Note: the PDK is modified. The flow below ran on IHP SG13G2 with a modified .lib file, in which the cells' delays, pin capacitances and power were randomly rescaled. The results are therefore not those of the original IHP SG13G2. The other PDK files (.lef, .gds, wire RC) are unchanged.

**config.mk**
```make
export PLATFORM = ihp-sg13g2
export DESIGN_NAME = pmem_arbiter
export DESIGN_NICKNAME = d
export VERILOG_FILES = /design/src/rtl/pmem_arb_pkg.sv /design/src/rtl/perf_counter.sv /design/src/rtl/pmem_arbiter.sv
export SDC_FILE = /design/constraint.sdc
export NUM_CORES = 1
export LEC_CHECK = 0
export ABC_CLOCK_PERIOD_IN_PS = 1900
export BUFFER_PORTS_ARGS = -buffer_cell sg13g2_buf_2
export CORE_AREA = 18 18 492 495
export CTS_BUF_LIST = sg13g2_buf_4 sg13g2_buf_8 sg13g2_buf_16
export DETAILED_ROUTE_END_ITERATION = 6
export DIE_AREA = 0 0 510 513
export LIB_FILES = /design/modified/sg13g2_stdcell_typ_1p20V_25C.lib
export PLACE_DENSITY = 0.48
export SETUP_SLACK_MARGIN = 0.02
export SLEW_MARGIN = 20
export SYNTH_ARGS = -nofsm -noshare
export SYNTH_HDL_FRONTEND = slang
export SYNTH_SLANG_ARGS = --single-unit
```
**constraint.sdc**
```tcl
create_clock -name clk -period 1.9 [get_ports clk]
set_clock_uncertainty 0.2 [all_clocks]
set_input_delay 0.19 -clock clk [delete_from_list [all_inputs] [get_ports clk]]
set_output_delay 0.19 -clock clk [all_outputs]
set_load 0.02 [all_outputs]
```
**src/rtl/pmem_arb_pkg.sv**
```systemverilog
// Shared types and widths for the I/D cacheline arbiter onto the physical-memory port.
// Grant encoding doubles as the round-robin history bit.
package pmem_arb_pkg;

   localparam int LINE_W = 256;
   localparam int ADDR_W = 32;

   typedef enum logic [1:0] {
      IDLE,
      SERVE_I,
      SERVE_D,
      COOLDOWN
   } arb_state_t;

   typedef enum logic {
      GRANT_I,
      GRANT_D
   } grant_t;

endpackage

```
**src/rtl/perf_counter.sv**
```systemverilog
// Free-running event counter: +1 on each cycle inc is high, wraps modulo 2^CNT_W.
// Cleared by synchronous rst; value is registered, visible the cycle after the event.
module perf_counter #(
   parameter int CNT_W = 32
) (
   input  logic             clk,
   input  logic             rst,
   input  logic             inc,
   output logic [CNT_W-1:0] o_count
);

   logic [CNT_W-1:0] r_count;

   always_ff @(posedge clk) begin
      if (rst) begin
         r_count <= '0;
      end else if (inc) begin
         r_count <= r_count + CNT_W'(1);
      end
   end

   assign o_count = r_count;

endmodule

```
**src/rtl/pmem_arbiter.sv**
```systemverilog
// Two-client (I-cache, D-cache) arbiter onto one cacheline memory port; one transaction in flight.
// Request is latched at grant, memory strobes follow the latched copy, response returns with zero added latency.
module pmem_arbiter
   import pmem_arb_pkg::*;
#(
   parameter int CNT_W = 32
) (
   input  logic              clk,
   input  logic              rst,

   input  logic              i_pmem_read,
   input  logic [ADDR_W-1:0] i_pmem_address,
   output logic [LINE_W-1:0] i_pmem_rdata,
   output logic              i_pmem_resp,

   input  logic              d_pmem_read,
   input  logic              d_pmem_write,
   input  logic [ADDR_W-1:0] d_pmem_address,
   input  logic [LINE_W-1:0] d_pmem_wdata,
   output logic [LINE_W-1:0] d_pmem_rdata,
   output logic              d_pmem_resp,

   output logic              mem_read,
   output logic              mem_write,
   output logic [ADDR_W-1:0] mem_address,
   output logic [LINE_W-1:0] mem_wdata,
   input  logic [LINE_W-1:0] mem_rdata,
   input  logic              mem_resp,

   output logic [CNT_W-1:0]  i_grant_count,
   output logic [CNT_W-1:0]  d_grant_count,
   output logic [CNT_W-1:0]  conflict_count
);

   arb_state_t        r_state;
   arb_state_t        w_state_nxt;
   grant_t            r_last_grant;
   logic              r_write;
   logic [ADDR_W-1:0] r_addr;
   logic [LINE_W-1:0] r_wdata;

   logic w_i_req;
   logic w_d_req;
   logic w_grant_i;
   logic w_grant_d;
   logic w_conflict;
   logic w_serving;
   logic w_i_done;
   logic w_d_done;

   assign w_i_req = i_pmem_read;
   assign w_d_req = d_pmem_read | d_pmem_write;

   always_ff @(posedge clk) begin
      if (rst) begin
         r_state <= IDLE;
      end else begin
         r_state <= w_state_nxt;
      end
   end

   // Ties go to whichever client was not served most recently.
   always_comb begin
      w_state_nxt = r_state;
      w_grant_i   = 1'b0;
      w_grant_d   = 1'b0;
      w_conflict  = 1'b0;
      case (r_state)
         IDLE: begin
            if (w_i_req && w_d_req) begin
               w_conflict = 1'b1;
               if (r_last_grant == GRANT_I) begin
                  w_grant_d = 1'b1;
               end else begin
                  w_grant_i = 1'b1;
               end
            end else if (w_i_req) begin
               w_grant_i = 1'b1;
            end else if (w_d_req) begin
               w_grant_d = 1'b1;
            end
            if (w_grant_i) begin
               w_state_nxt = SERVE_I;
            end else if (w_grant_d) begin
               w_state_nxt = SERVE_D;
            end
         end
         SERVE_I: begin
            if (mem_resp) w_state_nxt = COOLDOWN;
         end
         SERVE_D: begin
            if (mem_resp) w_state_nxt = COOLDOWN;
         end
         COOLDOWN: begin
            w_state_nxt = IDLE;
         end
         default: begin
            w_state_nxt = IDLE;
         end
      endcase
   end

   // A D-side read+write collision is treated as a write-back.
   always_ff @(posedge clk) begin
      if (rst) begin
         r_addr  <= '0;
         r_write <= 1'b0;
         r_wdata <= '0;
      end else if (w_grant_i) begin
         r_addr  <= i_pmem_address;
         r_write <= 1'b0;
         r_wdata <= '0;
      end else if (w_grant_d) begin
         r_addr  <= d_pmem_address;
         r_write <= d_pmem_write;
         r_wdata <= d_pmem_wdata;
      end
   end

   assign w_i_done = (r_state == SERVE_I) && mem_resp;
   assign w_d_done = (r_state == SERVE_D) && mem_resp;

   always_ff @(posedge clk) begin
      if (rst) begin
         r_last_grant <= GRANT_I;
      end else if (w_i_done) begin
         r_last_grant <= GRANT_I;
      end else if (w_d_done) begin
         r_last_grant <= GRANT_D;
      end
   end

   assign w_serving   = (r_state == SERVE_I) || (r_state == SERVE_D);
   assign mem_read    = w_serving && !r_write;
   assign mem_write   = w_serving && r_write;
   assign mem_address = r_addr;
   assign mem_wdata   = r_wdata;

   assign i_pmem_resp  = w_i_done;
   assign d_pmem_resp  = w_d_done;
   assign i_pmem_rdata = mem_rdata;
   assign d_pmem_rdata = mem_rdata;

   perf_counter #(.CNT_W(CNT_W)) u_i_grant_cnt (
      .clk     (clk),
      .rst     (rst),
      .inc     (w_i_done),
      .o_count (i_grant_count)
   );

   perf_counter #(.CNT_W(CNT_W)) u_d_grant_cnt (
      .clk     (clk),
      .rst     (rst),
      .inc     (w_d_done),
      .o_count (d_grant_count)
   );

   perf_counter #(.CNT_W(CNT_W)) u_conflict_cnt (
      .clk     (clk),
      .rst     (rst),
      .inc     (w_conflict),
      .o_count (conflict_count)
   );

endmodule

```
**ihp-sg13g2_excerpts/config.mk**
```make
# From ihp-sg13g2/config.mk (excerpt)
# The design's config.mk overrides what is set with ?=.
export DONT_USE_CELLS += \
sg13g2_lgcp_1 \
sg13g2_sighold \
sg13g2_slgcp_1 \
sg13g2_dfrbp_2
export MIN_ROUTING_LAYER    ?= Metal2
export MAX_ROUTING_LAYER    ?= Metal5
```
**ihp-sg13g2_excerpts/tech.lef**
```lef
# From ihp-sg13g2/lef/sg13g2_tech.lef (excerpt)
LAYER Metal2
  TYPE ROUTING ;
  DIRECTION VERTICAL ;
  PITCH 0.48 ;
  WIDTH 0.20 ;
END Metal2
LAYER Metal3
  TYPE ROUTING ;
  DIRECTION HORIZONTAL ;
  PITCH 0.42 ;
  WIDTH 0.20 ;
END Metal3
LAYER Metal4
  TYPE ROUTING ;
  DIRECTION VERTICAL ;
  PITCH 0.48 ;
  WIDTH 0.20 ;
END Metal4
LAYER Metal5
  TYPE ROUTING ;
  DIRECTION HORIZONTAL ;
  PITCH 0.42 ;
  WIDTH 0.20 ;
END Metal5
# From ihp-sg13g2/lef/sg13g2_stdcell.lef (excerpt)
SITE CoreSite
  CLASS CORE ;
  SIZE 0.48 BY 3.78 ;
END CoreSite
```
**ihp-sg13g2_excerpts/setRC.tcl**
```tcl
# From ihp-sg13g2/setRC.tcl (excerpt)
# kohm/um and pF/um, for estimates until the routed wires are extracted.
set_layer_rc -layer Metal2 -resistance 2.53519E-03 -capacitance 1.69121E-04
set_layer_rc -layer Metal3 -resistance 1.54329E-03 -capacitance 1.82832E-04
set_layer_rc -layer Metal4 -resistance 6.31424E-04 -capacitance 1.66454E-04
set_layer_rc -layer Metal5 -resistance 6.84051E-04 -capacitance 8.57431E-05
set_wire_rc -signal -resistance 2.07259E-03 -capacitance 1.73072E-04
set_wire_rc -clock -resistance 2.48603E-03 -capacitance 1.44812E-04
```
**ihp-sg13g2_excerpts/modified/cells.lib**
```liberty
/* modified .lib: these are not the original PDK's values */
/* Excerpt of the modified library that the flow read. Cells: for some kinds of gate, the type with
   the most instances after synthesis of the first run. It also covers part of the worst setup path
   after synthesis of the first run. Some of that path's arcs have their delay table, with only the
   index points near the path's slews and loads. Where several tables fit an arc's edges, the
   slowest sets its delay; tables that set no delay on this path are left out. The other tables are
   samples, cut to their first index points. Everything else is left out. */
/* /design/modified/sg13g2_stdcell_typ_1p20V_25C.lib (modified) */
library (sg13g2_stdcell_typ_1p20V_25C) {
  delay_model : table_lookup;
  capacitive_load_unit (1,pf);
  leakage_power_unit : "1pW";
  time_unit : "1ns";
  voltage_unit : "1V";
  nom_voltage : 1.2;
  power_lut_template (POWER_7x7ds1) {
    variable_1 : input_transition_time;
    variable_2 : total_output_net_capacitance;
  }
  lu_table_template (TIMING_DELAY_7x7ds1) {
    variable_1 : input_net_transition;
    variable_2 : total_output_net_capacitance;
  }
  power_lut_template (passive_POWER_7x1ds1) {
    variable_1 : input_transition_time;
  }
  cell (sg13g2_a21oi_1) {
    area : 9.072;
    cell_leakage_power : 64.1071;
    pin (Y) {
      direction : "output";
      function : "!((A1*A2)+B1)";
      timing () {
        related_pin : "A1";
        timing_sense : negative_unate;
        timing_type : combinational;
        cell_rise (TIMING_DELAY_7x7ds1) {
          index_1 ("0.0186, 0.0966, 0.174");
          index_2 ("0.001, 0.0234");
          values ( \
            "0.0389355, 0.148323", \
            "0.0602977, 0.175264", \
            "0.0719914, 0.197915" \
          );
        }
      }
    }
    pin (A1) {
      direction : "input";
      capacitance : 0.00256183;
    }
    pin (A2) {
      direction : "input";
      capacitance : 0.00259207;
    }
    pin (B1) {
      direction : "input";
      capacitance : 0.00244655;
    }
  }
  cell (sg13g2_and3_1) {
    area : 12.7008;
    cell_leakage_power : 58.6648;
    pin (X) {
      direction : "output";
      function : "(A*B*C)";
    }
    pin (A) {
      direction : "input";
      capacitance : 0.00218072;
    }
    pin (B) {
      direction : "input";
      capacitance : 0.00216239;
    }
    pin (C) {
      direction : "input";
      capacitance : 0.00216933;
    }
  }
  cell (sg13g2_and4_1) {
    area : 14.5152;
    pin (X) {
      direction : "output";
      function : "(A*B*C*D)";
      timing () {
        related_pin : "D";
        timing_sense : positive_unate;
        timing_type : combinational;
        cell_rise (TIMING_DELAY_7x7ds1) {
          index_1 ("0.0186, 0.0966");
          index_2 ("0.001, 0.0234, 0.039");
          values ( \
            "0.203917, 0.324872, 0.391341", \
            "0.244724, 0.366238, 0.432522" \
          );
        }
      }
    }
    pin (A) {
      direction : "input";
      capacitance : 0.002038;
    }
    pin (B) {
      direction : "input";
      capacitance : 0.00214638;
    }
    pin (C) {
      direction : "input";
      capacitance : 0.00214242;
    }
    pin (D) {
      direction : "input";
      capacitance : 0.00214927;
    }
  }
  cell (sg13g2_buf_1) {
    area : 7.2576;
    cell_leakage_power : 71.7061;
    pin (X) {
      direction : "output";
      function : "A";
      internal_power () {
        related_pin : "A";
        rise_power (POWER_7x7ds1) {
          index_1 ("0.0186, 0.0966");
          index_2 ("0.001, 0.0234");
          values ( \
            "0.00560013, 0.00600193", \
            "0.00533419, 0.00566353" \
          );
        }
      }
    }
    pin (A) {
      direction : "input";
      capacitance : 0.00242183;
    }
  }
  cell (sg13g2_buf_2) {
    area : 9.072;
    pin (X) {
      direction : "output";
      function : "A";
      timing () {
        related_pin : "A";
        timing_sense : positive_unate;
        timing_type : combinational;
        cell_rise (TIMING_DELAY_7x7ds1) {
          index_1 ("0.0186, 0.0966, 0.174");
          index_2 ("0.001, 0.0468");
          values ( \
            "0.0768136, 0.172897", \
            "0.128107, 0.225671", \
            "0.161294, 0.260888" \
          );
        }
      }
    }
    pin (A) {
      direction : "input";
      capacitance : 0.00280261;
    }
  }
  cell (sg13g2_dfrbpq_1) {
    area : 48.9888;
    cell_leakage_power : 255.258;
    pin (Q) {
      direction : "output";
      function : "IQ";
      timing () {
        related_pin : "CLK";
        timing_sense : non_unate;
        timing_type : rising_edge;
        cell_rise (TIMING_DELAY_7x7ds1) {
          index_1 ("0.0186, 0.0966");
          index_2 ("0.0234, 0.039");
          values ( \
            "0.254789, 0.304603", \
            "0.298657, 0.348604" \
          );
        }
      }
    }
    pin (CLK) {
      direction : "input";
      capacitance : 0.00282507;
      internal_power () {
        rise_power (passive_POWER_7x1ds1) {
          index_1 ("0.0186, 0.0966");
          values ( \
            "0.0140294, 0.0135388" \
          );
        }
      }
    }
    pin (D) {
      direction : "input";
      capacitance : 0.00144801;
    }
    pin (RESET_B) {
      direction : "input";
      capacitance : 0.00518839;
    }
    ff (IQ,IQN) {
      clear : "RESET_B'";
      clocked_on : "CLK";
      next_state : "D";
    }
  }
  cell (sg13g2_inv_1) {
    area : 5.4432;
    cell_leakage_power : 25.2013;
    pin (Y) {
      direction : "output";
      function : "!(A)";
      timing () {
        related_pin : "A";
        timing_sense : negative_unate;
        timing_type : combinational;
        cell_rise (TIMING_DELAY_7x7ds1) {
          index_1 ("0.0186, 0.0966");
          index_2 ("0.001, 0.0234, 0.039");
          values ( \
            "0.0248833, 0.102725, 0.155046", \
            "0.0481984, 0.154129, 0.208534" \
          );
        }
      }
    }
    pin (A) {
      direction : "input";
      capacitance : 0.00235131;
    }
  }
  cell (sg13g2_mux2_1) {
    area : 18.144;
    cell_leakage_power : 110.853;
    pin (X) {
      direction : "output";
      function : "(!S*A0)+(S*A1)";
      timing () {
        related_pin : "S";
        timing_sense : negative_unate;
        timing_type : combinational;
        when : "(A0 * !A1)";
        cell_fall (TIMING_DELAY_7x7ds1) {
          index_1 ("0.0966, 0.174");
          index_2 ("0.001, 0.0234, 0.039");
          values ( \
            "0.21843, 0.302256, 0.348292", \
            "0.245448, 0.329124, 0.37535" \
          );
        }
      }
    }
    pin (A0) {
      direction : "input";
      capacitance : 0.00205761;
    }
    pin (A1) {
      direction : "input";
      capacitance : 0.00213461;
    }
    pin (S) {
      direction : "input";
      capacitance : 0.00373723;
    }
  }
  cell (sg13g2_nand2_1) {
    area : 7.2576;
    cell_leakage_power : 43.0602;
    pin (Y) {
      direction : "output";
      function : "!(A*B)";
      internal_power () {
        related_pin : "B";
        rise_power (POWER_7x7ds1) {
          index_1 ("0.0186, 0.0966");
          index_2 ("0.001, 0.0234, 0.039");
          values ( \
            "0.00251278, 0.00270283, 0.00267104", \
            "0.00231626, 0.00252747, 0.00253417" \
          );
        }
      }
    }
    pin (A) {
      direction : "input";
      capacitance : 0.0032611;
    }
    pin (B) {
      direction : "input";
      capacitance : 0.00336528;
    }
  }
  cell (sg13g2_nand4_1) {
    area : 10.8864;
    pin (Y) {
      direction : "output";
      function : "!(A*B*C*D)";
      timing () {
        related_pin : "D";
        timing_sense : negative_unate;
        timing_type : combinational;
        cell_fall (TIMING_DELAY_7x7ds1) {
          index_1 ("0.0966, 0.174");
          index_2 ("0.001, 0.0234, 0.039");
          values ( \
            "0.159927, 0.426278, 0.606956", \
            "0.185955, 0.460751, 0.642219" \
          );
        }
      }
    }
    pin (A) {
      direction : "input";
      capacitance : 0.00324426;
    }
    pin (B) {
      direction : "input";
      capacitance : 0.00340168;
    }
    pin (C) {
      direction : "input";
      capacitance : 0.00342285;
    }
    pin (D) {
      direction : "input";
      capacitance : 0.00338925;
    }
  }
  cell (sg13g2_nor2_1) {
    area : 7.2576;
    cell_leakage_power : 48.0956;
    pin (Y) {
      direction : "output";
      function : "!(A+B)";
    }
    pin (A) {
      direction : "input";
      capacitance : 0.00282783;
    }
    pin (B) {
      direction : "input";
      capacitance : 0.00271473;
    }
  }
  cell (sg13g2_nor3_1) {
    area : 9.072;
    pin (Y) {
      direction : "output";
      function : "!(A+B+C)";
      timing () {
        related_pin : "C";
        timing_sense : negative_unate;
        timing_type : combinational;
        cell_rise (TIMING_DELAY_7x7ds1) {
          index_1 ("0.0966, 0.174, 0.3294, 0.6408");
          index_2 ("0.001, 0.0234");
          values ( \
            "0.0767309, 0.273907", \
            "0.0925418, 0.303021", \
            "0.114653, 0.360443", \
            "0.146575, 0.454313" \
          );
        }
      }
    }
    pin (A) {
      direction : "input";
      capacitance : 0.00280021;
    }
    pin (B) {
      direction : "input";
      capacitance : 0.0028107;
    }
    pin (C) {
      direction : "input";
      capacitance : 0.00269585;
    }
  }
  cell (sg13g2_o21ai_1) {
    area : 9.072;
    cell_leakage_power : 106.378;
    pin (Y) {
      direction : "output";
      function : "!((A1+A2)*B1)";
      timing () {
        related_pin : "A1";
        timing_sense : negative_unate;
        timing_type : combinational;
        cell_rise (TIMING_DELAY_7x7ds1) {
          index_1 ("0.0186, 0.0966");
          index_2 ("0.001, 0.0234");
          values ( \
            "0.0675099, 0.225863", \
            "0.0963018, 0.258592" \
          );
        }
      }
    }
    pin (A1) {
      direction : "input";
      capacitance : 0.0028321;
    }
    pin (A2) {
      direction : "input";
      capacitance : 0.0028061;
    }
    pin (B1) {
      direction : "input";
      capacitance : 0.00269609;
    }
  }
  cell (sg13g2_or3_1) {
    area : 12.7008;
    cell_leakage_power : 62.1807;
    pin (X) {
      direction : "output";
      function : "(A+B+C)";
      timing () {
        related_pin : "A";
        timing_sense : positive_unate;
        timing_type : combinational;
        cell_rise (TIMING_DELAY_7x7ds1) {
          index_1 ("0.0186, 0.0966, 0.174");
          index_2 ("0.001, 0.0234, 0.039");
          values ( \
            "0.0639108, 0.130875, 0.174148", \
            "0.104388, 0.171742, 0.214976", \
            "0.131907, 0.200342, 0.243538" \
          );
        }
      }
    }
    pin (A) {
      direction : "input";
      capacitance : 0.00204944;
    }
    pin (B) {
      direction : "input";
      capacitance : 0.00199683;
    }
    pin (C) {
      direction : "input";
      capacitance : 0.00189843;
    }
  }
  cell (sg13g2_tiehi) {
    area : 7.2576;
    cell_leakage_power : 24.9684;
    pin (L_HI) {
      direction : "output";
      function : "1";
    }
  }
  cell (sg13g2_xor2_1) {
    area : 14.5152;
    cell_leakage_power : 70.2305;
    pin (X) {
      direction : "output";
      function : "(A^B)";
      timing () {
        related_pin : "A";
        timing_sense : non_unate;
        timing_type : combinational;
        cell_rise (TIMING_DELAY_7x7ds1) {
          index_1 ("0.0186, 0.0966");
          index_2 ("0.001, 0.0234, 0.039");
          values ( \
            "0.046981, 0.152534, 0.224826", \
            "0.0698717, 0.179014, 0.251542" \
          );
        }
      }
    }
    pin (A) {
      direction : "input";
      capacitance : 0.00482603;
    }
    pin (B) {
      direction : "input";
      capacitance : 0.00431391;
    }
  }
}
```
(results with the modified .lib)
==> The excerpt's cells in the synthesized netlist of the first run <==
{ "synth_cells_by_type": {"columns": ["cell_type", "count", "total_area_um2"], "rows": [
  ["buf_1", 578, 4194.9],
  ["nand2_1", 552, 4006.2],
  ["dfrbpq_1", 388, 19007.7],
  ["a21oi_1", 306, 2776.0],
  ["nor2_1", 108, 783.8],
  ["nor3_1", 56, 508.0],
  ["xor2_1", 53, 769.3],
  ["buf_2", 43, 390.1],
  ["inv_1", 38, 206.8],
  ["nand4_1", 34, 370.1],
  ["and3_1", 32, 406.4],
  ["or3_1", 18, 228.6],
  ["o21ai_1", 18, 163.3],
  ["and4_1", 8, 116.1],
  ["mux2_1", 1, 18.1],
  ["tiehi", 1, 7.3],
  ["other types (16)", 142, 1961.0],
  ["all cells", 2376, 35913.9]
]} }

==> Worst setup path after synthesis of the first run, arc by arc <==
OpenSTA, ideal clock, no wires.
{ "synth_launch": {"kind": "flip-flop to flip-flop", "launch_clk_at_ns": 0.0000} }
{ "synth_path_arcs": {"columns": ["cell_type", "arc", "edges", "in_slew_ns", "output_load_pF", "arc_delay_ns", "t_out_ns"], "rows": [
  ["dfrbpq_1", "CLK to Q", "rise to rise", 0.0000, 0.0336, 0.2770, 0.2770],
  ["and3_1", "A to X", "rise to rise", 0.1657, 0.0028, 0.2172, 0.4942],
  ["buf_2", "A to X", "rise to rise", 0.0520, 0.0182, 0.1352, 0.6293],
  ["and4_1", "D to X", "rise to rise", 0.0678, 0.0106, 0.2814, 0.9108],
  ["nand4_1", "D to Y", "rise to fall", 0.1013, 0.0114, 0.2848, 1.1956],
  ["nor3_1", "C to Y", "fall to rise", 0.2456, 0.0038, 0.1308, 1.3264],
  ["mux2_1", "S to X", "rise to fall", 0.1159, 0.0015, 0.2269, 1.5533]
]} }
{ "synth_path_end": {"t_arrival_ns": 1.5533, "required_ns": 1.5564, "path_slack_ns": 0.0032} }

(results with the modified .lib)
==> results of run 1 <==
## worst max-delay path: cells and delay by family, from the launching register on
kind          cells  cell delay, ns
xor+xnor          1            0.12
simple gates      4            0.68
buf+inv           4            0.64
flops             1            0.24
## cell usage after synthesis (18+ instances only)
master,number,area [µm²]
a21oi_1,306,2780
and3_1,32,406
buf_1,578,4190
buf_2,43,390
buf_8,27,637
dfrbpq_1,388,19000
inv_1,38,207
nand2_1,552,4010
nand3_1,30,272
nand4_1,34,370
nor2_1,108,784
nor3_1,56,508
o21ai_1,18,163
or3_1,18,229
xnor2_1,25,363
xor2_1,53,769
## state kept, by name (all words and copies together), names as in the netlist
signal,count
mem_address,32
mem_wdata,256
u_conflict_cnt.o_count,32
r_write,1
r_state,2
u_i_grant_cnt.o_count,32
r_last_grant,1
u_d_grant_cnt.o_count,32
## metal layers
layer   vias up  GRT usage  share of wire
Metal1     9531          -              -
Metal2     9102      0.144           0.41
Metal3      332      0.166           0.55
Metal4      108    0.00130          0.010
Metal5        -     0.0109          0.035
## worst max path at each step
stage | start | endpoint | slack (ns)
after floorplan | u_i_grant_cnt.o_count[14] | u_i_grant_cnt.o_count[31] | 0.04
after global placement | d_pmem_write | mem_address[18] | -0.37
after detailed placement | d_pmem_write | mem_wdata[130] | -0.86
after CTS | r_state[1] | u_i_grant_cnt.o_count[25] | -0.09
after global routing | r_state[0] | u_d_grant_cnt.o_count[14] | -0.20
final | r_state[0] | u_d_grant_cnt.o_count[14] | -0.12
## logic make-up after synthesis
| logic type | count (synthesis) |
|---|---|
| flops | 388 |
| xor+xnor | 78 |
| simple gates | 878 |
| buf+inv | 695 |
| other cells | 1 |
| mux | 1 |
| compound gates | 335 |
## final cells by class
| type | instances | area (µm²) |
|---|---|---|
| fill | 15300 | 167000 |
| sequential | 388 | 19000 |
| timing repair buffer | 1418 | 18700 |
| multi-input combinational | 1292 | 12700 |
| clock buffer | 65 | 2950 |
| tie | 388 | 2820 |
| inverter | 38 | 225 |
| clock inverter | 3 | 18.1 |
## power breakdown
part	internal [µW]	switching [µW]
Clock	4850	2900
Combinational	2560	2510
Sequential	15100	294
Total	22500	5700
## through the flow
stage / area, µm² / hold slack (ns)
2_1_floorplan: 38700 / 0.100
3_3_place_gp: 43700 / 0.123
3_5_place_dp: 43700 / 0.123
4_1_cts: 53100 / 0.0637
5_1_grt: 56500 / 0.0914
6_report: 56500 / 0.124
## repair_timing
| item | CTS | global route |
|---|---|---|
| pin swaps | 55 | 126 |
| setup buffers | 18 | 31 |
| gates resized for setup | 139 | 447 |
| hold buffers | 323 | 0 |
| endpoints found under the setup margin | 300 | 301 |
| cloned | 0 | 0 |
| hold endpoints to repair | 295 | 0 |
==> reports/qor.txt, run 1 <==
Via density = 5.31
First-pass GRT wire length = 221000 µm
Initial antenna violation count = 3
Ys flop type = dfrbpq_1
Compound-Gate Fraction of Synth Area = 0.0854
DRT antenna net count = 0
Crit-path slowest cell = nand3b_1
Max Fclk = 496 MHz
Critical path required time = 2.02 ns
Via count = 19100
Synth Instances = 2376
Largest net degree at the start of global routing = 9
Synth Warn # = 1
FF-to-FF End = u_d_grant_cnt.o_count[14]
Status = finished, violations left
Vias in the first global route = 20600
Core Region = 224000 µm²
Pins over their fanout limit = 0
Syn_area_per_cell = 15.1 µm²
Failing checks = negative setup slack
Iteration count of the initial detailed-routing pass = 5
Pins Over Slew Limit = 0
Port Buffers = 713
Synth Register Bits = 388
Normalized max-slew margin = 0.873
Worst Setup Slack post-DPL = -0.858 ns
Clk slew on worst S/H paths = 0.04 ns
Reg-to-reg setup timing slack = -0.12 ns
Maximum level of the CTS H-tree = 3
Worst Hold Endpoint = r_state[1]
Final Wtd Congestion = 0.595
RSZ-0062 raised after global routing = true
Endpoint type of the worst setup path = flip-flop
Clk root buf = buf_16
Later-pin clock latency in the skew report = 0.46 ns
Fin crit share = 1.06
Synth Cell Area = 35900 µm²
Die ar. = 262000 µm²
CTS Buf Count = 58
Total wire length = 174000 µm
Final min period = 2.02 ns
Most common cell after layout, fill and taps aside = buf_2
Row Count = 125
Initial Util = 0.160
Top-Level Pins = 1482
Worst setup margin = -0.118 ns
Max VDD drop = 12.2 mV
Cell mode on critical path = buf_8
Fin nets = 4166
Die Wd = 510 µm
Simple-gate area share of the yosys netlist = 0.198
R2R depth = 9
Wire length on Metal2 = 70800 µm
Total global-route track usage = 0.0818
Slowest stage delay, CP = 0.27 ns
CTS tree = done
Crit Path Class = flip-flop to flip-flop
Worst Setup Start Kind = flip-flop
Number of diodes = 0
Power density over the cells = 499 nW/µm²
Most frequent cells in the layout = buf_2 (770), tiehi (388), dfrbpq_1 (382)
Total power = 28200 µW
Number of max-cap violations = 0
TAP cells = 0
WL per Instance = 48.5 µm
P_leak = 4.84 µW
Mux cell area share after synthesis = 0.000505
Netlist cell types = 32
Hold WC Path Type = input port to flip-flop
DIE HEIGHT = 513 µm
RR Startpoint = r_state[0]
Post-DP HPWL = 149000 µm
WP data arrival = 2.14 ns
DRC violations left = 0
Fin. Hold Viols = 0
Core Util, Final = 0.252
Setup TNS = -1.09 ns
Register area share after synthesis = 0.529
P&R area growth vs syn = 57.2%
DR WL Metal3 = 95400 µm
Share of layout cells above drive strength 1 = 0.373
Critical path cell sequence = nand3b_1, buf_8, buf_8, nor4_2, buf_8, buf_16, nand4_1, xor2_1, nor2_1
Clock sink count = 388
Post-synthesis xor/xnor area fraction = 0.0315
Worst-path maximum fanout = 7
Hold depth = 5
1st-iter DRT viols = 802
Largest family of logic cells by synthesized area = simple AND/OR/NAND/NOR gates
Fin cells = 3592
HP Start = d_pmem_read
Worst-Margin Slew = 0.317 ns
CTS max path bufs = 3
Metal4 routed WL = 1760 µm
Setup violators final = 29
DP Cell Count = 3158
Global route overflow = 0
No activity file was read; power rests on OpenSTA's default activity.
==> run 2, diff against run 1 <==
--- a/config.mk
+++ b/config.mk
@@ -7,12 +7,13 @@
 export LEC_CHECK = 0
 export ABC_CLOCK_PERIOD_IN_PS = 1900
 export BUFFER_PORTS_ARGS = -buffer_cell sg13g2_buf_2
-export CORE_AREA = 18 18 492 495
+export CORE_AREA = 22 22 483 486
 export CTS_BUF_LIST = sg13g2_buf_4 sg13g2_buf_8 sg13g2_buf_16
 export DETAILED_ROUTE_END_ITERATION = 6
-export DIE_AREA = 0 0 510 513
+export DIE_AREA = 0 0 505 508
 export LIB_FILES = /design/modified/sg13g2_stdcell_typ_1p20V_25C.lib
-export PLACE_DENSITY = 0.48
+export MAX_ROUTING_LAYER = Metal4
+export PLACE_DENSITY = 0.5
 export SETUP_SLACK_MARGIN = 0.02
 export SLEW_MARGIN = 20
 export SYNTH_ARGS = -nofsm -noshare
(results with the modified .lib)
==> reports/qor.txt, run 2 (synthesized netlist as in run 1, its figures left out) <==
Cell Area, Placed = 43800 µm² (about the same)
CTS max path bufs = 3 (unchanged)
Seq. cell area = 19000 µm² (about the same)
Vias in the first global route = 20600 (-0.029%)
Die ar. = 257000 µm² (-1.9%)
Fin. Hold Viols = 0 (unchanged)
Number of max-cap violations = 0 (unchanged)
Total wire length = 175000 µm (+0.65%)
Failing checks = negative setup slack
TAP cells = 0 (unchanged)
Design area = 55100 µm² (-2.4%)
Hold WC Path Type = input port to flip-flop
Row Count = 122 (-2.4%)
Critical Path End = u_i_grant_cnt.o_count[30]
Power density over the cells = 503 nW/µm² (+0.71%)
Worst setup margin = -0.0266 ns (+0.0914 ns)
Critical path required time = 2.01 ns (about the same)
Fin Hold WS = 0.0591 ns (-0.0649 ns)
Fin nets = 4129 (-0.89%)
Endpoint type of the worst setup path = flip-flop
Worst Setup Slack post-DPL = -0.750 ns (+0.108 ns)
CTS tree = done
Later-pin clock latency in the skew report = 0.45 ns (about the same)
Reg-to-reg setup timing slack = -0.03 ns (+0.09 ns)
Die Wd = 505 µm (-0.98%)
DIE HEIGHT = 508 µm (-0.97%)
Crit path from = r_state[1]
First-pass GRT wire length = 225000 µm (+2.0%)
Fin crit share = 1.01 (-0.0481)
Slowest stage delay, CP = 0.32 ns (+0.05 ns)
RSZ-0062 raised after global routing = true
Setup TNS = -0.0374 ns (+1.05 ns)
Most common cell after layout, fill and taps aside = buf_2
WL per Instance = 49.3 µm (+1.6%)
Pins Over Slew Limit = 0 (unchanged)
1st-iter DRT viols = 791 (-1.4%)
Clk slew on worst S/H paths = 0.04 ns (about the same)
Clk root buf = buf_16
Via density = 5.33 (+0.45%)
Top-Level Pins = 1482 (unchanged)
Port Buffers = 713 (unchanged)
R2R depth = 7 (-2)
P&R area growth vs syn = 53.4%
Iteration count of the initial detailed-routing pass = 5 (unchanged)
DRC violations left = 0 (unchanged)
Max reg flops = 256 (unchanged)
DP Cell Count = 3153 (-0.16%)
Global route overflow = 0 (unchanged)
Maximum level of the CTS H-tree = 3 (unchanged)
Most frequent cells in the layout = buf_2 (767), nand2_1 (512), tiehi (388)
Normalized max-slew margin = 0.882 (+0.00859)
Worst-Margin Slew = 0.296 ns (-0.0215 ns)
CTS Buf Count = 58 (unchanged)
Multi-input gate area = 12300 µm² (-3.3%)
Initial antenna violation count = 3 (unchanged)
Layout fillers = 14500 (-4.9%)
WP data arrival = 2.04 ns (-0.10 ns)
Via count = 19000 (-0.53%)
Pins over their fanout limit = 0 (unchanged)
Final Wtd Congestion = 0.815 (+37%)
Fin cells = 3557 (-0.97%)
Initial Util = 0.169 (+0.00857)
Critical path cell sequence = nand3b_1, buf_4, nor4_2, nand4_1, buf_1, or3_1, a21oi_1
Share of layout cells above drive strength 1 = 0.333 (-0.0399)
Setup violators final = 2 (-93%)
Crit Path Class = flip-flop to flip-flop
Total global-route track usage = 0.117 (+0.0356)
Status = finished, violations left
Post-DP HPWL = 150000 µm (+0.98%)
Max Fclk = 519 MHz (+4.7%)
Final min period = 1.93 ns (-0.0914 ns)
Worst-path maximum fanout = 4 (-3)
Max VDD drop = 11.2 mV (-8.4%)
Core Region = 213000 µm² (-5.1%)
Worst Setup Start Kind = flip-flop
Crit-path slowest cell = nand4_1
FF-to-FF End = u_i_grant_cnt.o_count[30]
Largest net degree at the start of global routing = 9 (unchanged)
P_leak = 4.55 µW (-6.0%)
DRT antenna net count = 0 (unchanged)
Clock sink count = 388 (unchanged)
RR Startpoint = r_state[1]
-- run 2: changes by cell type in the layout (fill, tap and decap cells not counted), moves of 4 or more --
cell	change
nand2_1	+135
nand2_2	-135
buf_8	-23
buf_16	-8
a21oi_1	-6
a21oi_2	+6
nor3_1	-6
nor3_2	+6
nor2_1	+4
nor2_2	-4
-- run 2: power breakdown --
part	switching (µW)	internal [µW]
combinational	2390	2230
sequential	280	15100
clock	2880	4850
total	5550	22100
-- run 2: final cells by class --
| cell class | instances | area share |
|---|---|---|
| diodes | 3 | 0.000296 |
| flip-flops and latches | 388 | 0.345 |
| clock inverters | 2 | 0.000263 |
| repair buffers | 1381 | 0.322 |
| clock buffers | 65 | 0.0535 |
| tie cells | 388 | 0.0511 |
| multi-input cells | 1292 | 0.224 |
| inverters | 38 | 0.00408 |
-- run 2: timing repair --
action                     in CTS  in global routing
gates resized for setup        89                309
setup buffers                   8                 19
gates cloned                    0                  0
hold buffers                  317                  3
hold endpoints to repair      293                  5
setup endpoints to repair     192                292
pin swaps                      22                 53
-- run 2: worst min-delay path by stage --
stage	from	endpoint	slack [ns]	depth (start not counted)
floorplan	d_pmem_wdata[100]	mem_wdata[100]	0.10	2
global placement	u_conflict_cnt.o_count[31]	u_conflict_cnt.o_count[31]	0.12	2
detailed placement	mem_wdata[169]	mem_wdata[169]	0.13	2
CTS	rst	mem_address[18]	-0.11	3
global route	i_pmem_address[0]	mem_address[0]	0.02	5
finish	i_pmem_address[0]	mem_address[0]	0.06	5
-- run 2: stage by stage --
| stage | total power (µW) | util |
|---|---|---|
| after detailed placement | 19100 | 0.206 |
| final | 27700 | 0.259 |
| after CTS | 27300 | 0.247 |
| after floorplan | 17400 | - |
| after global routing | 28600 | 0.259 |
| after global placement | 19000 | 0.206 |
-- run 2: per-layer routing --
metal / wire length [µm] / GRT usage
Metal5: 0 / -
Metal4: 1290 / 0.000873
Metal3: 103000 / 0.184
Metal2: 70800 / 0.151
-- run 2: critical path: cells and delay by family, from the launching register on --
kind                   cells  cell delay (ns)
DFF                        1             0.24
AOI/OAI and AO/OA          1             0.06
and+or+nand+nor            4             0.89
buffers and inverters      2             0.39
==> run 3, diff against run 2 <==
--- a/config.mk
+++ b/config.mk
@@ -7,13 +7,13 @@
 export LEC_CHECK = 0
 export ABC_CLOCK_PERIOD_IN_PS = 1900
 export BUFFER_PORTS_ARGS = -buffer_cell sg13g2_buf_2
-export CORE_AREA = 22 22 483 486
+export CORE_AREA = 22 22 490 493
 export CTS_BUF_LIST = sg13g2_buf_4 sg13g2_buf_8 sg13g2_buf_16
 export DETAILED_ROUTE_END_ITERATION = 6
-export DIE_AREA = 0 0 505 508
+export DIE_AREA = 0 0 512 515
 export LIB_FILES = /design/modified/sg13g2_stdcell_typ_1p20V_25C.lib
 export MAX_ROUTING_LAYER = Metal4
-export PLACE_DENSITY = 0.5
+export PLACE_DENSITY = 0.49
 export SETUP_SLACK_MARGIN = 0.02
 export SLEW_MARGIN = 20
 export SYNTH_ARGS = -nofsm -noshare
(results with the modified .lib)
==> reports/qor.txt, run 3 (synthesized netlist as in run 1, its figures left out) <==
Via density = 5.22 (-2.1%)
Normalized max-slew margin = 0.877 (-0.00474)
Largest net degree at the start of global routing = 9 (unchanged)
Design area = 53200 µm² (-3.4%)
Status = finished, violations left
Final min period = 1.94 ns (+0.0158 ns)
Worst setup margin = -0.0424 ns (-0.0158 ns)
Hold depth = 4 (-1)
Max Fclk = 515 MHz (-0.82%)
NetSw = 5430 µW (-2.1%)
Max VDD drop = 9.72 mV (-13%)
Total wire length = 179000 µm (+1.9%)
Global route overflow = 0 (unchanged)
Clock sink count = 388 (unchanged)
Reg-to-reg setup timing slack = -0.04 ns (-0.02 ns)
Die Wd = 512 µm (+1.4%)
Share of layout cells above drive strength 1 = 0.296 (-0.0376)
Fin. Hold Viols = 0 (unchanged)
1st-iter DRT viols = 814 (+2.9%)
Total power = 27200 µW (-1.6%)
DRC violations left = 0 (unchanged)
DRT antenna net count = 0 (unchanged)
CTS max path bufs = 3 (unchanged)
Cell Area, Placed = 43200 µm² (-1.3%)
Clk slew on worst S/H paths = 0.04 ns (about the same)
CTS tree = done
DIE HEIGHT = 515 µm (+1.4%)
Later-pin clock latency in the skew report = 0.46 ns (about the same)
Layout fillers = 15200 (+4.3%)
Initial Util = 0.164 (-0.00512)
Die ar. = 264000 µm² (+2.8%)
Hold WC Path Type = input port to flip-flop
Clk root buf = buf_16
Initial antenna violation count = 12 (+9)
Worst-Margin Slew = 0.308 ns (+0.0119 ns)
Worst Setup Start Kind = flip-flop
Fin nets = 4122 (-0.17%)
Most common cell after layout, fill and taps aside = buf_2
Clock power share = 0.284 (+0.005)
CTS Buf Count = 58 (unchanged)
Endpoint type of the worst setup path = flip-flop
Setup violators final = 7 (+5)
Sw Ratio = 0.199 (-0.000990)
Pins over their fanout limit = 0 (unchanged)
R2R depth = 8 (+1)
Row Count = 124 (+1.6%)
FF-to-FF End = u_i_grant_cnt.o_count[30]
P&R area growth vs syn = 48.1%
Crit Path Class = flip-flop to flip-flop
RSZ-0062 raised after global routing = true
Worst Setup Slack post-DPL = -0.367 ns (+0.384 ns)
Pins Over Slew Limit = 0 (unchanged)
Via count = 18600 (-1.9%)
First-pass GRT wire length = 228000 µm (+1.3%)
HP Start = rst
Worst-path maximum fanout = 4 (unchanged)
Reg power frac = 0.562 (+0.008)
P_leak = 4.74 µW (+4.3%)
Worst Hold Endpoint = mem_address[13]
Maximum level of the CTS H-tree = 3 (unchanged)
Iteration count of the initial detailed-routing pass = 4 (-1)
WP data arrival = 2.06 ns (+0.02 ns)
Core Region = 219000 µm² (+3.1%)
RR Startpoint = r_state[1]
Max reg flops = 256 (unchanged)
Top-Level Pins = 1482 (unchanged)
Failing checks = negative setup slack
Power density over the cells = 512 nW/µm² (+1.9%)
Portion of total power attributed to combinational logic = 0.154 (-0.013)
Cell Int Power = 21800 µW (-1.5%)
Critical path required time = 2.02 ns (about the same)
Post-DP HPWL = 154000 µm (+2.6%)
Vias in the first global route = 20300 (-1.6%)
Final Wtd Congestion = 0.812 (-0.47%)
Fin crit share = 1.02 (+0.00834)
Most frequent cells in the layout = buf_2 (764), nand2_1 (516), tiehi (388)
Port Buffers = 713 (unchanged)
Total global-route track usage = 0.117 (-0.000601)
TAP cells = 0 (unchanged)
WL per Instance = 50.2 µm (+1.8%)
Number of max-cap violations = 0 (unchanged)
[run 3: routing by layer]
layer | part of all wire | routed length, µm | global-route usage
Metal5 | 0 | 0 | -
Metal2 | 0.40 | 71800 | 0.149
Metal3 | 0.59 | 106000 | 0.184
Metal4 | 0.0062 | 1120 | 0.000725
[run 3: cell type report]
cell class                 instances  area, µm²  area share
clock buffer                      65       2950      0.0554
timing repair buffer            1374      16300       0.306
inverter                          38        225     0.00423
tie                              388       2820      0.0529
antenna                           13       70.8     0.00133
clock inverter                     4       21.8    0.000409
multi-input combinational       1292      11800       0.222
sequential                       388      19000       0.357
[run 3: power groups by stage]
stage                     clock network, µW  logic (µW)  registers [µW]
after floorplan                           0        1700           15700
after global placement                    0        3510           15500
after detailed placement                  0        3500           15500
after CTS                              7870        3990           15300
after global routing                   8190        4620           15400
final                                  7720        4200           15300
[run 3: through the flow]
step,setup TNS [ns],hold slack [ns],utilization,instances
floorplan,0,0.100,-,2763
global placement,-56.46,0.125,0.197,3127
detailed placement,-62.38,0.128,0.197,3127
CTS,-0.0468,0.0487,0.236,3539
global route,-2.36,0.0814,0.243,3561
finish,-0.0817,0.121,0.243,3562
[run 3: timing repair]
item                       CTS  global route
gates resized for setup     35           187
setup buffers               22            11
hold endpoints to repair   291             0
setup endpoints to repair  293           258
hold buffers               323             0
pin swaps                   11            51
[run 3: how the worst max path moves through the flow]
stage                               from                         to  slack (ns)  cells after the start
2_1_floorplan  u_i_grant_cnt.o_count[14]  u_i_grant_cnt.o_count[31]        0.04                      6
3_3_place_gp                d_pmem_write              mem_wdata[76]       -0.35                      8
3_5_place_dp                d_pmem_write             mem_wdata[222]       -0.37                      8
4_1_cts                       r_state[0]                d_pmem_resp       -0.02                      5
5_1_grt                       r_state[0]                 r_state[0]       -0.11                     14
6_report                      r_state[1]  u_i_grant_cnt.o_count[30]       -0.04                      8
[run 3: critical path: stages (launching register included)]
cell,delay [ns]
dfrbpq_2,0.23
nand3b_1,0.20
buf_2,0.21
nor4_2,0.24
nand4_1,0.21
buf_2,0.21
buf_8,0.13
or3_1,0.13
a21oi_2,0.06
